`config.mk`:
```
export PLATFORM = ihp-sg13g2
export DESIGN_NAME = sha256_w_sched_iter_ctrl
export DESIGN_NICKNAME = d
export VERILOG_FILES = /design/src/rtl/sha256_w_sched_iter_ctrl.sv
export SDC_FILE = /design/constraint.sdc
export NUM_CORES = 1
export LEC_CHECK = 0
export ABC_AREA = 1
export BUFFER_PORTS_ARGS = -buffer_cell sg13g2_buf_2
export CAP_MARGIN = 5
export CORE_MARGIN = 25
export CORE_UTILIZATION = 58
export DETAILED_ROUTE_END_ITERATION = 12
export PLACE_DENSITY = 0.83
export SLEW_MARGIN = 20
export SYNTH_ARGS = -nofsm -noshare
export SYNTH_HDL_FRONTEND = slang
export SYNTH_SLANG_ARGS = --single-unit
```
`constraint.sdc`:
```
create_clock -name CLK -period 4.45 [get_ports CLK]
set_clock_uncertainty 0.2 [all_clocks]
set_input_delay 0 -clock CLK [delete_from_list [all_inputs] [get_ports CLK]]
set_output_delay 0 -clock CLK [all_outputs]
set_load 0.03 [all_outputs]
```
`src/rtl/sha256_w_sched_iter_ctrl.sv`:
```
// rtl/sha256_w_sched_iter_ctrl.sv - iterative SHA-256 message schedule streamer
// Optional: W15_CONST_EN forces W14/W15 to the 640-bit double-SHA length padding.
module sha256_w_sched_iter_ctrl #(
    parameter int NUM_WORDS = 64,
    parameter int CNT_W     = 16
) (
    input  logic             CLK,
    input  logic             RST,
    input  logic             flush,
    input  logic             blk_valid,
    output logic             blk_ready,
    input  logic [511:0]     blk_in,
    output logic             w_valid,
    input  logic             w_ready,
    output logic [31:0]      w_word,
    output logic [5:0]       w_idx,
    output logic             w_last,
    output logic             done,
    output logic [CNT_W-1:0] job_cnt
);

    typedef enum logic {IDLE, STREAM} state_t;

    localparam logic [5:0] LAST_IDX = 6'(NUM_WORDS - 1);
    localparam logic [6:0] NUM_W7   = 7'(NUM_WORDS);

    state_t            state_q, state_d;
    logic [31:0]       window_q [16];
    logic [31:0]       window_d [16];
    logic [5:0]        t_q, t_d;
    logic              w_valid_q, w_valid_d;
    logic              w_last_q, w_last_d;
    logic              done_q, done_d;
    logic [CNT_W-1:0]  job_cnt_q, job_cnt_d;
    logic [31:0]       s0_term;
    logic [31:0]       next_w;
    logic              hs;

    function automatic logic [31:0] sig0(input logic [31:0] x);
        sig0 = {x[6:0], x[31:7]} ^ {x[17:0], x[31:18]} ^ {3'b000, x[31:3]};
    endfunction

    function automatic logic [31:0] sig1(input logic [31:0] x);
        sig1 = {x[16:0], x[31:17]} ^ {x[18:0], x[31:19]} ^ {10'd0, x[31:10]};
    endfunction

`ifdef W15_CONST_EN
    // At t==14 window[1] holds the forced W15 = 0x280, whose sigma0 is fixed.
    assign s0_term = (t_q == 6'd14) ? 32'h00A00055 : sig0(window_q[1]);
`else
    assign s0_term = sig0(window_q[1]);
`endif

    assign next_w = ((7'({1'b0, t_q}) + 7'd16) < NUM_W7)
                  ? sig1(window_q[14]) + window_q[9] + s0_term + window_q[0]
                  : 32'd0;

    assign hs        = w_valid_q && w_ready;
    assign blk_ready = (state_q == IDLE) && !flush && !RST;

    always_comb begin
        state_d   = state_q;
        window_d  = window_q;
        t_d       = t_q;
        w_valid_d = w_valid_q;
        w_last_d  = w_last_q;
        done_d    = 1'b0;
        job_cnt_d = job_cnt_q;
        if (flush) begin
            state_d   = IDLE;
            w_valid_d = 1'b0;
            w_last_d  = 1'b0;
        end else if (state_q == IDLE) begin
            if (blk_valid) begin
                for (int i = 0; i < 16; i++) begin
                    window_d[i] = blk_in[511 - 32*i -: 32];
                end
`ifdef W15_CONST_EN
                window_d[14] = 32'h00000000;
                window_d[15] = 32'h00000280;
`endif
                t_d       = 6'd0;
                w_valid_d = 1'b1;
                w_last_d  = 1'b0;
                state_d   = STREAM;
            end
        end else if (hs) begin
            if (t_q == LAST_IDX) begin
                state_d   = IDLE;
                w_valid_d = 1'b0;
                w_last_d  = 1'b0;
                done_d    = 1'b1;
                job_cnt_d = job_cnt_q + 1'b1;
            end else begin
                for (int i = 0; i < 15; i++) begin
                    window_d[i] = window_q[i+1];
                end
                window_d[15] = next_w;
                t_d          = t_q + 6'd1;
                w_last_d     = ((t_q + 6'd1) == LAST_IDX);
            end
        end
    end

    always_ff @(posedge CLK) begin
        if (RST) begin
            state_q   <= IDLE;
            for (int i = 0; i < 16; i++) begin
                window_q[i] <= 32'd0;
            end
            t_q       <= 6'd0;
            w_valid_q <= 1'b0;
            w_last_q  <= 1'b0;
            done_q    <= 1'b0;
            job_cnt_q <= '0;
        end else begin
            state_q   <= state_d;
            window_q  <= window_d;
            t_q       <= t_d;
            w_valid_q <= w_valid_d;
            w_last_q  <= w_last_d;
            done_q    <= done_d;
            job_cnt_q <= job_cnt_d;
        end
    end

    assign w_valid = w_valid_q;
    assign w_word  = window_q[0];
    assign w_idx   = t_q;
    assign w_last  = w_last_q;
    assign done    = done_q;
    assign job_cnt = job_cnt_q;

endmodule

```
`ihp-sg13g2_excerpts/config.mk`:
```
# Some lines of ihp-sg13g2/config.mk
# The design's config.mk overrides what is set with ?=.
export DONT_USE_CELLS += \
sg13g2_lgcp_1 \
sg13g2_sighold \
sg13g2_slgcp_1 \
sg13g2_dfrbp_2
export IO_PLACER_V ?= Metal2
export IO_PLACER_H ?= Metal3
export MIN_ROUTING_LAYER    ?= Metal2
export MAX_ROUTING_LAYER    ?= Metal5
```
`ihp-sg13g2_excerpts/tech.lef`:
```
# Some lines of ihp-sg13g2/lef/sg13g2_tech.lef
LAYER Metal2
  TYPE ROUTING ;
  DIRECTION VERTICAL ;
  PITCH 0.48 ;
  WIDTH 0.20 ;
END Metal2
LAYER Metal3
  TYPE ROUTING ;
  DIRECTION HORIZONTAL ;
  PITCH 0.42 ;
  WIDTH 0.20 ;
END Metal3
LAYER Metal4
  TYPE ROUTING ;
  DIRECTION VERTICAL ;
  PITCH 0.48 ;
  WIDTH 0.20 ;
END Metal4
LAYER Metal5
  TYPE ROUTING ;
  DIRECTION HORIZONTAL ;
  PITCH 0.42 ;
  WIDTH 0.20 ;
END Metal5
# Some lines of ihp-sg13g2/lef/sg13g2_stdcell.lef
SITE CoreSite
  CLASS CORE ;
  SIZE 0.48 BY 3.78 ;
END CoreSite
```
`ihp-sg13g2_excerpts/setRC.tcl`:
```
# Some lines of ihp-sg13g2/setRC.tcl
# Resistance in kohm and capacitance in pF, per um of wire. Final timing uses extracted values instead.
set_layer_rc -layer Metal2 -resistance 2.53519E-03 -capacitance 1.69121E-04
set_layer_rc -layer Metal3 -resistance 1.54329E-03 -capacitance 1.82832E-04
set_layer_rc -layer Metal4 -resistance 6.31424E-04 -capacitance 1.66454E-04
set_layer_rc -layer Metal5 -resistance 6.84051E-04 -capacitance 8.57431E-05
set_wire_rc -signal -resistance 2.07259E-03 -capacitance 1.73072E-04
set_wire_rc -clock -resistance 2.48603E-03 -capacitance 1.44812E-04
```
`ihp-sg13g2_excerpts/cells.lib`:
```
/* Parts of the Liberty data used for synthesis and timing (excerpt, values as in the source).
   Cells: for some kinds of gate, the type with the most total area after synthesis of run 1. It
   also covers part of the worst setup path after synthesis of run 1. Some of that path's arcs have
   their delay table, in full. Further tables are examples, with their first few index points only.
   Everything else is left out. */
/* ihp-sg13g2/lib/sg13g2_stdcell_typ_1p20V_25C.lib */
library (sg13g2_stdcell_typ_1p20V_25C) {
  delay_model : table_lookup;
  capacitive_load_unit (1,pf);
  leakage_power_unit : "1pW";
  time_unit : "1ns";
  voltage_unit : "1V";
  nom_temperature : 25;
  nom_voltage : 1.2;
  operating_conditions (sg13g2_stdcell_typ_1p20V_25C) {
    process : 1;
    temperature : 25;
    voltage : 1.2;
  }
  lu_table_template (TIMING_DELAY_7x7ds1) {
    variable_1 : input_net_transition;
    variable_2 : total_output_net_capacitance;
  }
  power_lut_template (passive_POWER_7x1ds1) {
    variable_1 : input_transition_time;
  }
  cell (sg13g2_a21oi_1) {
    area : 9.072;
    cell_leakage_power : 114.477;
    pin (Y) {
      direction : "output";
      function : "!((A1*A2)+B1)";
    }
    pin (A1) {
      direction : "input";
      capacitance : 0.00301392;
      rise_capacitance : 0.00298592;
      fall_capacitance : 0.00304192;
    }
    pin (A2) {
      direction : "input";
      capacitance : 0.00304949;
      rise_capacitance : 0.00309582;
      fall_capacitance : 0.00300316;
    }
    pin (B1) {
      direction : "input";
      capacitance : 0.00287829;
      rise_capacitance : 0.0029488;
      fall_capacitance : 0.00280779;
    }
  }
  cell (sg13g2_dfrbpq_1) {
    area : 48.9888;
    cell_leakage_power : 510.516;
    pin (Q) {
      direction : "output";
      function : "IQ";
      timing () {
        related_pin : "CLK";
        timing_sense : non_unate;
        timing_type : rising_edge;
        cell_rise (TIMING_DELAY_7x7ds1) {
          index_1 ("0.0186, 0.0966, 0.174, 0.3294, 0.6408, 1.263, 2.5074");
          index_2 ("0.001, 0.0234, 0.039, 0.0648, 0.108, 0.18, 0.3");
          values ( \
            "0.156312, 0.221556, 0.264872, 0.336742, 0.456284, 0.655461, 0.98727", \
            "0.193883, 0.259702, 0.303134, 0.374646, 0.494267, 0.693571, 1.02603", \
            "0.219552, 0.28525, 0.328671, 0.400172, 0.519756, 0.718981, 1.05283", \
            "0.258003, 0.323679, 0.367198, 0.438686, 0.558207, 0.75734, 1.0894", \
            "0.313349, 0.378983, 0.422406, 0.494019, 0.613563, 0.812697, 1.14462", \
            "0.389671, 0.455303, 0.498808, 0.570266, 0.689911, 0.889149, 1.22102", \
            "0.492522, 0.55849, 0.601935, 0.673454, 0.793027, 0.992345, 1.32417" \
          );
        }
      }
    }
    pin (CLK) {
      direction : "input";
      capacitance : 0.00276968;
      rise_capacitance : 0.00296935;
      fall_capacitance : 0.00253673;
      internal_power () {
        rise_power (passive_POWER_7x1ds1) {
          index_1 ("0.0186, 0.0966, 0.174");
          values ( \
            "0.0110468, 0.0106605, 0.0106869" \
          );
        }
      }
    }
    pin (D) {
      direction : "input";
      capacitance : 0.00141962;
      rise_capacitance : 0.00140953;
      fall_capacitance : 0.00142972;
    }
    pin (RESET_B) {
      direction : "input";
      capacitance : 0.00508666;
      rise_capacitance : 0.00509659;
      fall_capacitance : 0.00507838;
    }
    ff (IQ,IQN) {
      clear : "RESET_B'";
      clocked_on : "CLK";
      next_state : "D";
    }
  }
  cell (sg13g2_nand3_1) {
    area : 9.072;
    pin (Y) {
      direction : "output";
      function : "!(A*B*C)";
      timing () {
        related_pin : "A";
        timing_sense : negative_unate;
        timing_type : combinational;
        cell_rise (TIMING_DELAY_7x7ds1) {
          index_1 ("0.0186, 0.0966, 0.174, 0.3294, 0.6408, 1.263, 2.5074");
          index_2 ("0.001, 0.0234, 0.039, 0.0648, 0.108, 0.18, 0.3");
          values ( \
            "0.0256186, 0.0893872, 0.132626, 0.204086, 0.323584, 0.523091, 0.854981", \
            "0.0492942, 0.132368, 0.176997, 0.248766, 0.368561, 0.568178, 0.900278", \
            "0.0610425, 0.166523, 0.216295, 0.290763, 0.410918, 0.610094, 0.942383", \
            "0.0764684, 0.219743, 0.282208, 0.3685, 0.496372, 0.6983, 1.03041", \
            "0.093772, 0.296743, 0.380926, 0.493789, 0.64748, 0.868578, 1.20932", \
            "0.109851, 0.394886, 0.516224, 0.669968, 0.874703, 1.14801, 1.53438", \
            "0.116703, 0.512206, 0.685813, 0.909425, 1.19502, 1.56868, 2.06045" \
          );
        }
      }
    }
    pin (A) {
      direction : "input";
      capacitance : 0.00287977;
      rise_capacitance : 0.00291574;
      fall_capacitance : 0.0028438;
    }
    pin (B) {
      direction : "input";
      capacitance : 0.00300949;
      rise_capacitance : 0.00311491;
      fall_capacitance : 0.00290407;
    }
    pin (C) {
      direction : "input";
      capacitance : 0.00297917;
      rise_capacitance : 0.00310025;
      fall_capacitance : 0.00285809;
    }
  }
  cell (sg13g2_o21ai_1) {
    area : 9.072;
    cell_leakage_power : 126.64;
    pin (Y) {
      direction : "output";
      function : "!((A1+A2)*B1)";
      timing () {
        related_pin : "A1";
        timing_sense : negative_unate;
        timing_type : combinational;
        cell_rise (TIMING_DELAY_7x7ds1) {
          index_1 ("0.0186, 0.0966, 0.174, 0.3294, 0.6408, 1.263, 2.5074");
          index_2 ("0.001, 0.0234, 0.039, 0.0648, 0.108, 0.18, 0.3");
          values ( \
            "0.0668415, 0.223627, 0.330984, 0.508018, 0.804765, 1.29807, 2.12143", \
            "0.0953483, 0.256032, 0.363672, 0.540956, 0.837477, 1.33134, 2.15476", \
            "0.113884, 0.283765, 0.391799, 0.569293, 0.86581, 1.36012, 2.18272", \
            "0.14018, 0.334521, 0.447091, 0.626565, 0.923634, 1.41808, 2.24234", \
            "0.177062, 0.419033, 0.545726, 0.737104, 1.04045, 1.5361, 2.35958", \
            "0.230108, 0.545586, 0.69841, 0.92049, 1.25197, 1.76604, 2.59242", \
            "0.311662, 0.729801, 0.929623, 1.20332, 1.59581, 2.17108, 3.04503" \
          );
        }
      }
    }
    pin (A1) {
      direction : "input";
      capacitance : 0.00337155;
      rise_capacitance : 0.00346418;
      fall_capacitance : 0.00327892;
    }
    pin (A2) {
      direction : "input";
      capacitance : 0.0033406;
      rise_capacitance : 0.00352754;
      fall_capacitance : 0.00315366;
    }
    pin (B1) {
      direction : "input";
      capacitance : 0.00320963;
      rise_capacitance : 0.00329962;
      fall_capacitance : 0.00311964;
    }
  }
}
```
# --- Cells and area after synthesis of run 1, for the excerpt's cell types ---
synth_cells_by_type:
  columns: ["lib_cell", "n", "total_area_um2"]
  rows:
  - ["dfrbpq_1", 538, 26356.0]
  - ["a21oi_1", 1074, 9743.3]
  - ["o21ai_1", 558, 5062.2]
  - ["nand3_1", 35, 317.5]
  - ["other types (27)", 1587, 14796.4]
  - ["total", 3792, 56275.4]

# --- Slew, load and delay along the worst setup path after synthesis of run 1 ---
# OpenSTA, ideal clock, no wires.
synth_launch:
  kind: "register to register"
  launch_clock_arrival_ns: 0.0000
synth_arcs:
  columns: ["lib_cell", "pins", "edge_in_out", "input_slew_ns", "output_load_pF", "arc_delay_ns"]
  rows:
  - ["dfrbpq_1", "CLK to Q", "rise to rise", 0.0000, 0.0087, 0.1698]
  - ["buf_8", "A to X", "rise to rise", 0.0467, 0.0148, 0.0749]
  - ["xor2_1", "B to X", "rise to rise", 0.0223, 0.0120, 0.1393]
  - ["nand3_1", "C to Y", "rise to fall", 0.1281, 0.0083, 0.1371]
  - ["nand2_2", "B to Y", "fall to rise", 0.0986, 0.0060, 0.0583]
  - ["nand2_2", "B to Y", "rise to fall", 0.0409, 0.0087, 0.0578]
  - ["nand3_1", "A to Y", "fall to rise", 0.0426, 0.0062, 0.0491]
  - ["nand3_1", "B to Y", "rise to fall", 0.0547, 0.0084, 0.1115]
  - ["buf_8", "A to X", "fall to fall", 0.0956, 0.0121, 0.1037]
  - ["o21ai_1", "A1 to Y", "fall to rise", 0.0229, 0.0121, 0.1464]
  - ["nand2_2", "A to Y", "rise to fall", 0.1546, 0.0055, 0.0712]
  - ["nand2_2", "A to Y", "fall to rise", 0.0519, 0.0121, 0.0470]
  - ["[... 18 more ...]", null, null, null, null, null]
  - ["nand3_1", "A to Y", "rise to fall", 0.0373, 0.0106, 0.1096]
  - ["nand2_2", "A to Y", "fall to rise", 0.1128, 0.0088, 0.0572]
  - ["nand3_1", "A to Y", "rise to fall", 0.0456, 0.0111, 0.1158]
  - ["nand2_2", "A to Y", "fall to rise", 0.1166, 0.0088, 0.0578]
  - ["nand3_1", "A to Y", "rise to fall", 0.0462, 0.0085, 0.1001]
  - ["nand3_1", "A to Y", "fall to rise", 0.0971, 0.0059, 0.0676]
  - ["nand3_1", "A to Y", "rise to fall", 0.0553, 0.0084, 0.1025]
  - ["nand2_2", "A to Y", "fall to rise", 0.0971, 0.0086, 0.0540]
  - ["nand3_1", "A to Y", "rise to fall", 0.0427, 0.0057, 0.0811]
  - ["nand3_1", "A to Y", "fall to rise", 0.0760, 0.0031, 0.0504]
  - ["nand3_1", "B to Y", "rise to fall", 0.0388, 0.0059, 0.0899]
  - ["a21oi_2", "A1 to Y", "fall to rise", 0.0743, 0.0014, 0.0615]
synth_path_end:
  arrival_ns: 3.0210
  t_required_ns: 4.1291
  slack_ns: 1.1081

==> results of run 1 <==
==> cell usage in the layout (no fill, tap or decap) <==
cell type and count:
a21oi_2 1, nor2_2 1, dlygate4sd3_1 520, nand2_2 34, a21oi_1 1074, inv_1 106
a21o_1 15, o21ai_1 558, antennanp 1, buf_1 430, inv_2 2, a22oi_1 2
nor2b_1 495, dfrbpq_1 538, nand2b_2 1, nand4_1 1, buf_16 98, or2_2 1
nand2_1 122, nor2_1 56, xnor2_1 143, a221oi_1 1, and2_1 16, nand2b_1 28
tiehi 538, nor3_1 22, nand3b_1 10, xor2_1 105, buf_2 574, nand3_1 35
nor2b_2 2
==> cell families after synthesis <==
logic type                synth area share
AOI/OAI and AO/OA                    0.267
xor gates and xnor gates            0.0640
buffers and inverters               0.0710
DFF                                  0.468
other                             0.000129
and+or+nand+nor                      0.129
==> flip-flops by register name, summed over array words and instances, names as in the netlist <==
register,flops
window_q,480
w_word,32
job_cnt,16
w_idx,6
done,1
state_q,1
w_last,1
w_valid,1
==> power by group through the flow <==
stage,Combinational (mW),Sequential [mW],Clock (mW)
after floorplan,1.53,7.06,0
after CTS,2.32,7.15,4.73
after global routing,2.67,7.19,5.01
after detailed placement,2.02,7.20,0
after global placement,1.97,7.18,0
final,2.49,7.17,4.88
==> per-stage QoR <==
stage | instance area (um2) | util | setup slack, ns
final | 78000 | 0.809 | 0.318
after global routing | 78000 | 0.809 | 0.00691
after floorplan | 60200 | - | 1.11
after CTS | 78000 | 0.809 | 0.471
after detailed placement | 65100 | 0.675 | 0.533
after global placement | 65100 | 0.675 | 0.747
==> cell type report <==
class / instances / area [um2]
sequential: 538 / 26400
fill: 3442 / 18400
multi-input combinational: 2723 / 25900
tie: 538 / 3900
antenna: 1 / 5.44
inverter: 108 / 591
clock buffer: 98 / 4450
timing repair buffer: 1524 / 16800
==> metal layers <==
metal   up-vias  global-route usage
Metal4      142              0.0465
Metal5        -             0.00189
Metal2    17100               0.471
Metal3     3113               0.292
Metal1    16200                   -
==> worst paths after layout <==
check | cells past startpoint | slack [ns] | from | endpoint
max reg2reg | 43 | 0.32 | window_q[451]$_SDFFE_PP0P_ | window_q[30]$_SDFFE_PP0P_
min reg2reg | 2 | 0.12 | w_idx[1]$_SDFFE_PP0P_ | w_idx[1]$_SDFFE_PP0P_
max | 43 | 0.32 | window_q[451]$_SDFFE_PP0P_ | window_q[30]$_SDFFE_PP0P_
min | 4 | 0.07 | blk_in[14] | window_q[14]$_SDFFE_PP0P_
==> repair_timing <==
action | in CTS | in global routing
hold endpoints to repair | 537 | 0
setup buffers | 0 | 1
endpoints found under the setup margin | 0 | 2
hold buffers | 520 | 0
==> critical path: cells and delay by family (launching register included) <==
kind	cells	cell delay (ns)
simple gates	40	3.05
flops	1	0.28
compound gates	2	0.28
xor+xnor	1	0.17
==> impl_metrics.prom, run 1 <==
# TYPE chip_impl_metric gauge
chip_impl_metric{name="drtIter0Drc",unit=""} 4248
chip_impl_metric{name="period_minus_slack",unit="ns"} 4.13
chip_impl_metric{name="internal_power",unit="mW"} 11.2
chip_impl_info{name="cts_root_buffer",value="buf_16"} 1
chip_impl_metric{name="p_sw",unit="mW"} 3.32
chip_impl_metric{name="timing.final.crit_share",unit=""} 0.929
chip_impl_metric{name="synthDominantCellAreaShare",unit=""} 0.468
chip_impl_metric{name="numPlacedInstances",unit=""} 4910
chip_impl_metric{name="switching_part_of_the_total_power",unit=""} 0.229
chip_impl_info{name="synthMostInstantiatedCell",value="a21oi_1"} 1
chip_impl_metric{name="share_of_post_route_cells_with_drive_strength_above_1",unit=""} 0.129
chip_impl_metric{name="cts.sink_count",unit=""} 538
chip_impl_metric{name="critical_path_arrival",unit="ns"} 4.14
chip_impl_metric{name="worst_hold_slack",unit="ns"} 0.0733
chip_impl_metric{name="finalHoldViolCount",unit=""} 0
chip_impl_metric{name="route.detailed.vias_per_inst",unit=""} 6.61
chip_impl_info{name="clock_tree_from_tritoncts",value="built"} 1
chip_impl_info{name="dominantRegCellSynth",value="dfrbpq_1"} 1
chip_impl_metric{name="power.share.clock",unit=""} 0.335
chip_impl_metric{name="total_leakage_power",unit="nW"} 1870
chip_impl_info{name="grt_setup_unrepaired",value="no"} 1
chip_impl_metric{name="ys_ff_latch",unit=""} 538
chip_impl_metric{name="place.port_buffers",unit=""} 574
chip_impl_metric{name="cts_max_level",unit=""} 4
chip_impl_metric{name="core_area",unit="um2"} 96400
chip_impl_metric{name="routed-wl-metal4",unit="mm"} 28.5
chip_impl_metric{name="groute.usage.overall",unit=""} 0.197
chip_impl_info{name="worstSetupEndpointType",value="flip-flop"} 1
chip_impl_metric{name="initial_utilization",unit=""} 0.584
chip_impl_metric{name="die_area",unit="um2"} 131000
chip_impl_metric{name="report.power.total",unit="mW"} 14.5
chip_impl_info{name="synth_top_area_cell",value="dfrbpq_1"} 1
chip_impl_metric{name="place.detailed.hpwl",unit="mm"} 134
chip_impl_metric{name="power.share.combinational",unit=""} 0.171
chip_impl_metric{name="drt_pre_antenna_iters",unit=""} 5
chip_impl_metric{name="total_metal3_wirelength_after_detailed_routing",unit="mm"} 84.8
chip_impl_metric{name="num_ports",unit=""} 575
chip_impl_metric{name="syn_area",unit="um2"} 56300
chip_impl_metric{name="number_of_global_route_vias_before_repair",unit=""} 33800
chip_impl_metric{name="seqPwrFrac",unit=""} 0.493
chip_impl_metric{name="finalWirelength",unit="mm"} 205
chip_impl_metric{name="route.antenna.remaining_nets",unit=""} 0
chip_impl_info{name="run_status",value="finished, violations left"} 1
chip_impl_info{name="crit_path_start_kind",value="flip-flop"} 1
chip_impl_metric{name="die-width",unit="um"} 361
chip_impl_metric{name="powerDensity",unit="nW/um2"} 186
chip_impl_metric{name="routed_wire_length_per_instance",unit="um"} 37.0
chip_impl_metric{name="cts-root-to-sink-buffers",unit=""} 3
chip_impl_metric{name="grt_antenna_before_repair",unit=""} 2
chip_impl_metric{name="synth.yosys.warnings",unit=""} 1
chip_impl_metric{name="grt-ovfl-total",unit=""} 0
chip_impl_metric{name="clk_transition_reported_paths",unit="ns"} 0.03
chip_impl_info{name="critical-path-top-cell-by-count",value="nand2_2"} 1
chip_impl_metric{name="ir_drop",unit="uV"} 8700
chip_impl_info{name="highest_layer",value="Metal5"} 1
chip_impl_metric{name="layout.cells.non_filler",unit=""} 5530
chip_impl_metric{name="cp_max_fo",unit=""} 6
chip_impl_metric{name="remaining_drcs",unit=""} 0
chip_impl_metric{name="num_rows",unit=""} 82
chip_impl_metric{name="n_tap_cell",unit=""} 0
chip_impl_metric{name="max_freq",unit="GHz"} 0.242
chip_impl_metric{name="cts_resized",unit=""} 0
chip_impl_metric{name="die_height",unit="um"} 361
chip_impl_metric{name="first_pass_grt_wire_length",unit="mm"} 286
chip_impl_metric{name="setup-tns-final",unit="ns"} 0
chip_impl_info{name="synth_top_cells_by_count",value="a21oi_1 (1074), o21ai_1 (558), dfrbpq_1 (538)"} 1
chip_impl_metric{name="drv_fanout",unit=""} 1
chip_impl_metric{name="insertion_delay",unit="ns"} 0.35
chip_impl_metric{name="wirelength_metal2",unit="mm"} 90.1
chip_impl_metric{name="timing.final.max_slew_violations",unit=""} 0
chip_impl_info{name="worst_hold_path_type",value="in -> reg"} 1
chip_impl_metric{name="synth_cell_type_count",unit=""} 31
chip_impl_metric{name="pin_count_of_the_biggest_net_entering_global_routing",unit=""} 17
chip_impl_metric{name="required_worst_endpoint",unit="ns"} 4.46
chip_impl_metric{name="via_count",unit=""} 36500
chip_impl_info{name="failing_checks",value="fanout limit"} 1
chip_impl_metric{name="worst_slew_margin_rel",unit=""} 0.808
chip_impl_metric{name="flow.area_growth_from_synthesis",unit="%"} 38.7
chip_impl_metric{name="cp_slowest_stage_delay",unit="ns"} 0.28
chip_impl_metric{name="final_nets",unit=""} 6035
chip_impl_metric{name="tightestPinTransition",unit="ns"} 0.481
chip_impl_metric{name="synth_seq_area_share",unit=""} 0.468
chip_impl_metric{name="synth_cells",unit=""} 3792
chip_impl_info{name="post_synth_main_area_contributors",value="dfrbpq_1 (47%), a21oi_1 (17%), o21ai_1 (9.0%)"} 1
chip_impl_info{name="crit_path_top_delay_cell",value="dfrbpq_1"} 1
chip_impl_metric{name="number_of_failing_setup_endpoints_in_the_final_timing_report",unit=""} 0
chip_impl_metric{name="cts_made_buffers",unit=""} 85
chip_impl_metric{name="maxCapViolCount",unit=""} 0
chip_impl_metric{name="syn_avg_cell_area",unit="um2"} 14.8
chip_impl_info{name="setup.worst_path.class",value="reg -> reg"} 1
chip_impl_metric{name="finalWeightedCongestion",unit=""} 0.622
Note: power is estimated with default switching activity, not from simulation.
==> run 2: changes to the inputs <==
- RECOVER_POWER: default -> 100
==> run 2 against run 1 <==
Against the previous run: the flow still finishes with violations (fanout limit); first-iteration DRC count down 3.9%; setup slack worse by 0.0032 ns; design area shrank 0.14%; clock power is essentially flat; global-route usage unchanged; combinational power about the same; wire length barely moved; power about the same; core utilization shrank 0.11 points; maximum frequency hardly changed; sequential cell count did not move; die area did not move; critical endpoint unchanged; largest cell class unchanged.
==> impl_metrics.prom, run 2 (synthesis gave the netlist of run 1 again) <==
# TYPE chip_impl_metric gauge
chip_impl_info{name="layout.cells.most_common_list",value="a21oi_1 (1074), o21ai_1 (558), dfrbpq_1 (538), tiehi (538), dlygate4sd3_1 (520)"} 1
chip_impl_metric{name="drtIter0Drc",unit=""} 4083
chip_impl_info{name="crit_path_leading_delay_family",value="simple AND/OR/NAND/NOR gates"} 1
chip_impl_metric{name="clk_transition_reported_paths",unit="ns"} 0.03
chip_impl_metric{name="pin_count_of_the_biggest_net_entering_global_routing",unit=""} 17
chip_impl_metric{name="finalWirelength",unit="mm"} 205
chip_impl_info{name="most_common_cell_after_layout_fill_and_taps_aside",value="a21oi_1"} 1
chip_impl_info{name="cts_root_buffer",value="buf_16"} 1
chip_impl_info{name="r2r_end",value="window_q[30]$_SDFFE_PP0P_"} 1
chip_impl_metric{name="seqPwrFrac",unit=""} 0.493
chip_impl_metric{name="design_area",unit="um2"} 77900
chip_impl_metric{name="finalWeightedCongestion",unit=""} 0.622
chip_impl_metric{name="insertion_delay",unit="ns"} 0.35
chip_impl_metric{name="initial_utilization",unit=""} 0.584
chip_impl_metric{name="count_of_buffering_cells_on_the_critical_path_with_inverters_included",unit=""} 0
chip_impl_metric{name="cts_made_buffers",unit=""} 85
chip_impl_metric{name="worst_slew_margin_rel",unit=""} 0.814
chip_impl_metric{name="timing.hold.worst_path_depth",unit=""} 4
chip_impl_metric{name="place.port_buffers",unit=""} 574
chip_impl_metric{name="cts_resized",unit=""} 0
chip_impl_info{name="critical-path-top-cell-by-count",value="nand2_2"} 1
chip_impl_metric{name="num_rows",unit=""} 82
chip_impl_metric{name="report.power.total",unit="mW"} 14.5
chip_impl_metric{name="power.share.clock",unit=""} 0.336
chip_impl_info{name="worst_hold_path_type",value="in -> reg"} 1
chip_impl_metric{name="timing.final.crit_share",unit=""} 0.929
chip_impl_info{name="regMostFlops",value="window_q"} 1
chip_impl_metric{name="final.fill_count",unit=""} 3489
chip_impl_metric{name="first_pass_grt_wire_length",unit="mm"} 286
chip_impl_info{name="grt_setup_unrepaired",value="no"} 1
chip_impl_metric{name="max_freq",unit="GHz"} 0.242
chip_impl_metric{name="required_worst_endpoint",unit="ns"} 4.46
chip_impl_info{name="crit_path_start_kind",value="flip-flop"} 1
chip_impl_metric{name="critical_path_arrival",unit="ns"} 4.14
chip_impl_metric{name="share_of_post_route_cells_with_drive_strength_above_1",unit=""} 0.118
chip_impl_metric{name="cp_slowest_stage_delay",unit="ns"} 0.29
chip_impl_metric{name="num_ports",unit=""} 575
chip_impl_metric{name="p_sw",unit="mW"} 3.32
chip_impl_info{name="run_status",value="finished, violations left"} 1
chip_impl_metric{name="die_height",unit="um"} 361
chip_impl_metric{name="flow.area_growth_from_synthesis",unit="%"} 38.5
chip_impl_metric{name="internal_power",unit="mW"} 11.2
chip_impl_metric{name="worstRegToRegCells",unit=""} 43
chip_impl_metric{name="cts_max_level",unit=""} 4
chip_impl_metric{name="largest_register_ff_count",unit=""} 480
chip_impl_metric{name="switching_part_of_the_total_power",unit=""} 0.229
chip_impl_metric{name="cts-root-to-sink-buffers",unit=""} 3
chip_impl_metric{name="route.detailed.vias_per_inst",unit=""} 6.61
chip_impl_metric{name="setup.reg_to_reg.worst_slack",unit="ns"} 0.31
chip_impl_metric{name="finalHoldViolCount",unit=""} 0
chip_impl_metric{name="cp_max_fo",unit=""} 6
chip_impl_info{name="clock_tree_from_tritoncts",value="built"} 1
chip_impl_metric{name="setup-tns-final",unit="ns"} 0
chip_impl_metric{name="grt-ovfl-total",unit=""} 0
chip_impl_info{name="whs_endpoint",value="window_q[14]$_SDFFE_PP0P_"} 1
chip_impl_metric{name="via_count",unit=""} 36500
chip_impl_metric{name="drv_fanout",unit=""} 1
chip_impl_info{name="setup.worst_path.class",value="reg -> reg"} 1
chip_impl_metric{name="power.share.combinational",unit=""} 0.171
chip_impl_metric{name="grt_antenna_before_repair",unit=""} 2
chip_impl_metric{name="maxCapViolCount",unit=""} 0
chip_impl_metric{name="n_tap_cell",unit=""} 0
chip_impl_metric{name="drt_pre_antenna_iters",unit=""} 5
chip_impl_metric{name="final_nets",unit=""} 6035
chip_impl_metric{name="placedInstanceArea",unit="um2"} 65100
chip_impl_metric{name="period_minus_slack",unit="ns"} 4.14
chip_impl_metric{name="powerDensity",unit="nW/um2"} 186
chip_impl_metric{name="ir_drop",unit="uV"} 8700
chip_impl_metric{name="timing.final.max_slew_violations",unit=""} 0
chip_impl_metric{name="place.detailed.hpwl",unit="mm"} 134
chip_impl_metric{name="core_area",unit="um2"} 96400
chip_impl_metric{name="routed_wire_length_per_instance",unit="um"} 37.0
chip_impl_metric{name="route.antenna.remaining_nets",unit=""} 0
chip_impl_metric{name="number_of_global_route_vias_before_repair",unit=""} 33800
chip_impl_metric{name="groute.usage.overall",unit=""} 0.197
chip_impl_metric{name="die_area",unit="um2"} 131000
chip_impl_info{name="worst_hold_startpoint",value="blk_in[14]"} 1
chip_impl_info{name="worstSetupEndpointType",value="flip-flop"} 1
chip_impl_info{name="crit_path_top_delay_cell",value="dfrbpq_1"} 1
chip_impl_info{name="failing_checks",value="fanout limit"} 1
chip_impl_metric{name="remaining_drcs",unit=""} 0
chip_impl_info{name="r2r-start",value="window_q[451]$_SDFFE_PP0P_"} 1
chip_impl_metric{name="number_of_failing_setup_endpoints_in_the_final_timing_report",unit=""} 0
chip_impl_metric{name="total_leakage_power",unit="nW"} 1870
chip_impl_metric{name="die-width",unit="um"} 361
chip_impl_metric{name="tightestPinTransition",unit="ns"} 0.466
chip_impl_metric{name="cts.sink_count",unit=""} 538
[run 2: changes by cell type in the layout (fill, tap and decap cells not counted)]
cell / change
buf_1: +59
buf_2: -59
[run 2: layout make-up]
class / instances / area [um2] / share of cell area
clock buffers: 98 / 4450 / 0.0570
inverters: 108 / 591 / 0.00759
repair buffers: 1524 / 16700 / 0.214
diodes: 1 / 5.44 / 0.0000698
tie cells: 538 / 3900 / 0.0501
flip-flops and latches: 538 / 26400 / 0.338
multi-input cells: 2723 / 25900 / 0.333
[run 2: worst reg2reg max path: cells and delay by family (launching register included)]
kind / cells / stage delay, ns
and+or+nand+nor: 40 / 3.05
DFF: 1 / 0.29
AOI/OAI and AO/OA: 2 / 0.28
xor gates and xnor gates: 1 / 0.17
[run 2: per-stage QoR]
stage | utilization | worst slack (ns) | hold WS [ns] | cells
floorplan | - | 1.11 | -0.0839 | 4329
global placement | 0.675 | 0.747 | 0.00947 | 4910
detailed placement | 0.675 | 0.533 | 0.00861 | 4910
CTS | 0.809 | 0.471 | 0.0208 | 5528
global route | 0.808 | 0.00691 | 0.0331 | 5530
finish | 0.808 | 0.315 | 0.0731 | 5530
[run 2: how the worst max path moves through the flow]
| stage | from | to | slack [ns] | cells past startpoint |
|---|---|---|---|---|
| after floorplan | window_q[193]$_SDFFE_PP0P_ | window_q[31]$_SDFFE_PP0P_ | 1.11 | 41 |
| after global placement | window_q[469]$_SDFFE_PP0P_ | window_q[30]$_SDFFE_PP0P_ | 0.75 | 40 |
| after detailed placement | window_q[451]$_SDFFE_PP0P_ | window_q[30]$_SDFFE_PP0P_ | 0.53 | 43 |
| after CTS | window_q[451]$_SDFFE_PP0P_ | window_q[30]$_SDFFE_PP0P_ | 0.47 | 43 |
| after global routing | window_q[451]$_SDFFE_PP0P_ | window_q[30]$_SDFFE_PP0P_ | 0.007 | 43 |
| final | window_q[451]$_SDFFE_PP0P_ | window_q[30]$_SDFFE_PP0P_ | 0.31 | 43 |
[run 2: repair_timing]
action	in CTS	in global routing
hold buffers	520	0
setup buffers	0	1
hold endpoints to repair	537	0
endpoints found under the setup margin	0	2
[run 2: metal layers]
layer,GRT usage,vias up,wire length [um]
Metal1,-,16200,-
Metal2,0.471,17100,90700
Metal3,0.292,3126,84800
Metal4,0.0465,127,27800
Metal5,0.00189,-,1340
[run 2: power groups by stage]
stage	registers (mW)	logic (mW)	clock network, mW
after global placement	7.18	1.97	0
after global routing	7.19	2.66	5.01
final	7.17	2.48	4.88
after floorplan	7.06	1.53	0
after detailed placement	7.20	2.02	0
after CTS	7.15	2.32	4.73
==> run 3: changes to the inputs <==
- CTS_CLUSTER_SIZE: default -> 7
- PLACE_DENSITY: 0.83 -> 0.86
==> run 3 against run 2 <==
Against the previous run: the run still ends with fanout limit unresolved; global-route usage grew 0.88 points; setup slack lost 0.27 ns; register-to-register slack lost 0.27 ns; via count grew 3.7%; hold slack lost 0.0054 ns; clock power is essentially flat; clock-buffer cell count shrank 1; combinational power grew 4%; maximum frequency shrank 6.1%; wire length grew 5.0%; sequential power is essentially flat; power grew 0.74%; critical path type unchanged.
==> impl_metrics.prom, run 3 (synthesis gave the netlist of run 1 again) <==
# TYPE chip_impl_metric gauge
chip_impl_info{name="critical-path-top-cell-by-count",value="nand2_1"} 1
chip_impl_info{name="crit_path_start_kind",value="flip-flop"} 1
chip_impl_metric{name="share_of_post_route_cells_with_drive_strength_above_1",unit=""} 0.126
chip_impl_metric{name="number_of_failing_setup_endpoints_in_the_final_timing_report",unit=""} 0
chip_impl_metric{name="clk_transition_reported_paths",unit="ns"} 0.03
chip_impl_info{name="failing_checks",value="fanout limit"} 1
chip_impl_metric{name="timing.hold.worst_path_depth",unit=""} 4
chip_impl_metric{name="worst_hold_slack",unit="ns"} 0.0677
chip_impl_metric{name="grt_antenna_before_repair",unit=""} 6
chip_impl_metric{name="ir_drop",unit="uV"} 4580
chip_impl_info{name="worst_hold_path_type",value="in -> reg"} 1
chip_impl_metric{name="setup-tns-final",unit="ns"} 0
chip_impl_metric{name="routed_wire_length_per_instance",unit="um"} 38.6
chip_impl_metric{name="insertion_delay",unit="ns"} 0.35
chip_impl_metric{name="finalWeightedCongestion",unit=""} 0.616
chip_impl_metric{name="drt_pre_antenna_iters",unit=""} 6
chip_impl_metric{name="finalWirelength",unit="mm"} 215
chip_impl_metric{name="final_nets",unit=""} 6075
chip_impl_info{name="r2r-start",value="w_idx[0]$_SDFFE_PP0P_"} 1
chip_impl_metric{name="grt-ovfl-total",unit=""} 0
chip_impl_metric{name="setup.reg_to_reg.worst_slack",unit="ns"} 0.05
chip_impl_info{name="r2r_end",value="job_cnt[15]$_SDFFE_PP0P_"} 1
chip_impl_metric{name="cts_max_level",unit=""} 4
chip_impl_metric{name="max_freq",unit="GHz"} 0.227
chip_impl_metric{name="worst-path-stages",unit=""} 36
chip_impl_info{name="layout.cells.most_common_list",value="a21oi_1 (1074), o21ai_1 (558), buf_2 (557), dlygate4sd3_1 (547)"} 1
chip_impl_metric{name="largest_register_ff_count",unit=""} 480
chip_impl_metric{name="drv_fanout",unit=""} 1
chip_impl_metric{name="final.fill_count",unit=""} 3192
chip_impl_metric{name="die_area",unit="um2"} 131000
chip_impl_metric{name="total_leakage_power",unit="nW"} 1890
chip_impl_metric{name="tightestPinTransition",unit="ns"} 0.476
chip_impl_metric{name="place.detailed.hpwl",unit="mm"} 133
chip_impl_metric{name="initial_utilization",unit=""} 0.584
chip_impl_info{name="cts_root_buffer",value="buf_16"} 1
chip_impl_metric{name="timing.final.max_slew_violations",unit=""} 0
chip_impl_metric{name="finalHoldViolCount",unit=""} 0
chip_impl_metric{name="die-width",unit="um"} 361
chip_impl_info{name="critPathLaunch",value="w_idx[0]$_SDFFE_PP0P_"} 1
chip_impl_info{name="regMostFlops",value="window_q"} 1
chip_impl_metric{name="route.detailed.vias_per_inst",unit=""} 6.81
chip_impl_metric{name="number_of_global_route_vias_before_repair",unit=""} 34700
chip_impl_info{name="setup.worst_path.class",value="reg -> reg"} 1
chip_impl_metric{name="worstRegToRegCells",unit=""} 36
chip_impl_metric{name="drtIter0Drc",unit=""} 4424
chip_impl_metric{name="num_ports",unit=""} 575
chip_impl_metric{name="first_pass_grt_wire_length",unit="mm"} 299
chip_impl_metric{name="cts_made_buffers",unit=""} 94
chip_impl_metric{name="place.port_buffers",unit=""} 574
chip_impl_metric{name="groute.usage.overall",unit=""} 0.206
chip_impl_metric{name="remaining_drcs",unit=""} 0
chip_impl_info{name="most_common_cell_after_layout_fill_and_taps_aside",value="a21oi_1"} 1
chip_impl_metric{name="cts-root-to-sink-buffers",unit=""} 3
chip_impl_metric{name="die_height",unit="um"} 361
chip_impl_info{name="crit_path_top_delay_cell",value="dfrbpq_1"} 1
chip_impl_metric{name="flow.area_growth_from_synthesis",unit="%"} 39.4
chip_impl_metric{name="via_count",unit=""} 37900
chip_impl_metric{name="num_rows",unit=""} 82
chip_impl_metric{name="maxCapViolCount",unit=""} 0
chip_impl_info{name="worstSetupEndpointType",value="flip-flop"} 1
chip_impl_metric{name="period_minus_slack",unit="ns"} 4.40
chip_impl_info{name="clock_tree_from_tritoncts",value="built"} 1
chip_impl_metric{name="n_tap_cell",unit=""} 0
chip_impl_metric{name="cp_max_fo",unit=""} 6
chip_impl_info{name="crit_path_leading_delay_family",value="simple AND/OR/NAND/NOR gates"} 1
chip_impl_metric{name="timing.final.crit_share",unit=""} 0.989
chip_impl_metric{name="route.antenna.remaining_nets",unit=""} 0
chip_impl_info{name="whs_endpoint",value="window_q[14]$_SDFFE_PP0P_"} 1
chip_impl_metric{name="cts.sink_count",unit=""} 538
chip_impl_metric{name="powerDensity",unit="nW/um2"} 187
chip_impl_metric{name="cp_slowest_stage_delay",unit="ns"} 0.25
chip_impl_info{name="run_status",value="finished, violations left"} 1
chip_impl_metric{name="required_worst_endpoint",unit="ns"} 4.42
chip_impl_metric{name="count_of_buffering_cells_on_the_critical_path_with_inverters_included",unit=""} 14
chip_impl_info{name="worst_hold_startpoint",value="blk_in[14]"} 1
chip_impl_metric{name="critical_path_arrival",unit="ns"} 4.37
chip_impl_metric{name="pin_count_of_the_biggest_net_entering_global_routing",unit=""} 17
chip_impl_metric{name="worst_slew_margin_rel",unit=""} 0.810
chip_impl_metric{name="core_area",unit="um2"} 96400
-- run 3: cell count changes in the layout (fill, tap and decap cells not counted), sizes merged --
| cell | previous run | this run |
|---|---|---|
| dlygate4sd3 | 520 | 547 |
| buf | 1102 | 1105 |
| antennanp | 1 | 3 |
| inv | 108 | 109 |
-- run 3: cell type report --
type / count / area (um2) / area share
Multi-Input combinational cell: 2723 / 25900 / 0.330
Timing Repair Buffer: 1555 / 17300 / 0.220
Inverter: 108 / 591 / 0.00754
Clock inverter: 1 / 5.44 / 0.0000694
Antenna cell: 3 / 16.3 / 0.000208
Clock buffer: 97 / 4400 / 0.0561
Sequential cell: 538 / 26400 / 0.336
Tie cell: 538 / 3900 / 0.0498
-- run 3: per-layer routing --
layer   vias up  GRT usage  wire (um)
Metal5        -   0.000388        741
Metal4      122     0.0618      33700
Metal3     3776      0.298      87800
Metal2    17700      0.490      92700
Metal1    16200          -          -
-- run 3: what timing repair did --
action	4_1_cts	5_1_grt
setup endpoints to repair	0	2
setup buffers	0	4
hold buffers	547	0
endpoints found under the hold margin	537	0
gates resized for setup	0	2
-- run 3: how the worst max path moves through the flow --
stage / end / slack (ns)
global route: job_cnt[15]$_SDFFE_PP0P_ / -0.02
CTS: window_q[31]$_SDFFE_PP0P_ / 0.54
global placement: window_q[31]$_SDFFE_PP0P_ / 0.80
detailed placement: window_q[31]$_SDFFE_PP0P_ / 0.60
floorplan: window_q[31]$_SDFFE_PP0P_ / 1.11
finish: job_cnt[15]$_SDFFE_PP0P_ / 0.05
-- run 3: report_power, final --
| part | internal (mW) | total [mW] | switching [mW] |
|---|---|---|---|
| Combinational | 1.09 | 2.57 | 1.48 |
| Sequential | 6.94 | 7.17 | 0.235 |
| Clock | 3.17 | 4.89 | 1.72 |
-- run 3: worst register-to-register path, delay by kind of cell, from the launching register on --
family | cells | stage delay (ns)
buffers and inverters | 14 | 1.31
AOI/OAI and AO/OA | 2 | 0.27
and+or+nand+nor | 20 | 2.19
DFF | 1 | 0.25
-- run 3: per-stage QoR --
| step | power, mW | instances | instance area [um2] | util | worst slack [ns] |
|---|---|---|---|---|---|
| floorplan | 8.59 | 4329 | 60200 | - | 1.11 |
| global placement | 9.15 | 4911 | 65100 | 0.675 | 0.805 |
| detailed placement | 9.21 | 4911 | 65100 | 0.675 | 0.596 |
| CTS | 14.2 | 5556 | 78400 | 0.814 | 0.541 |
| global route | 14.9 | 5563 | 78500 | 0.814 | -0.0203 |
| finish | 14.6 | 5563 | 78500 | 0.814 | 0.0472 |
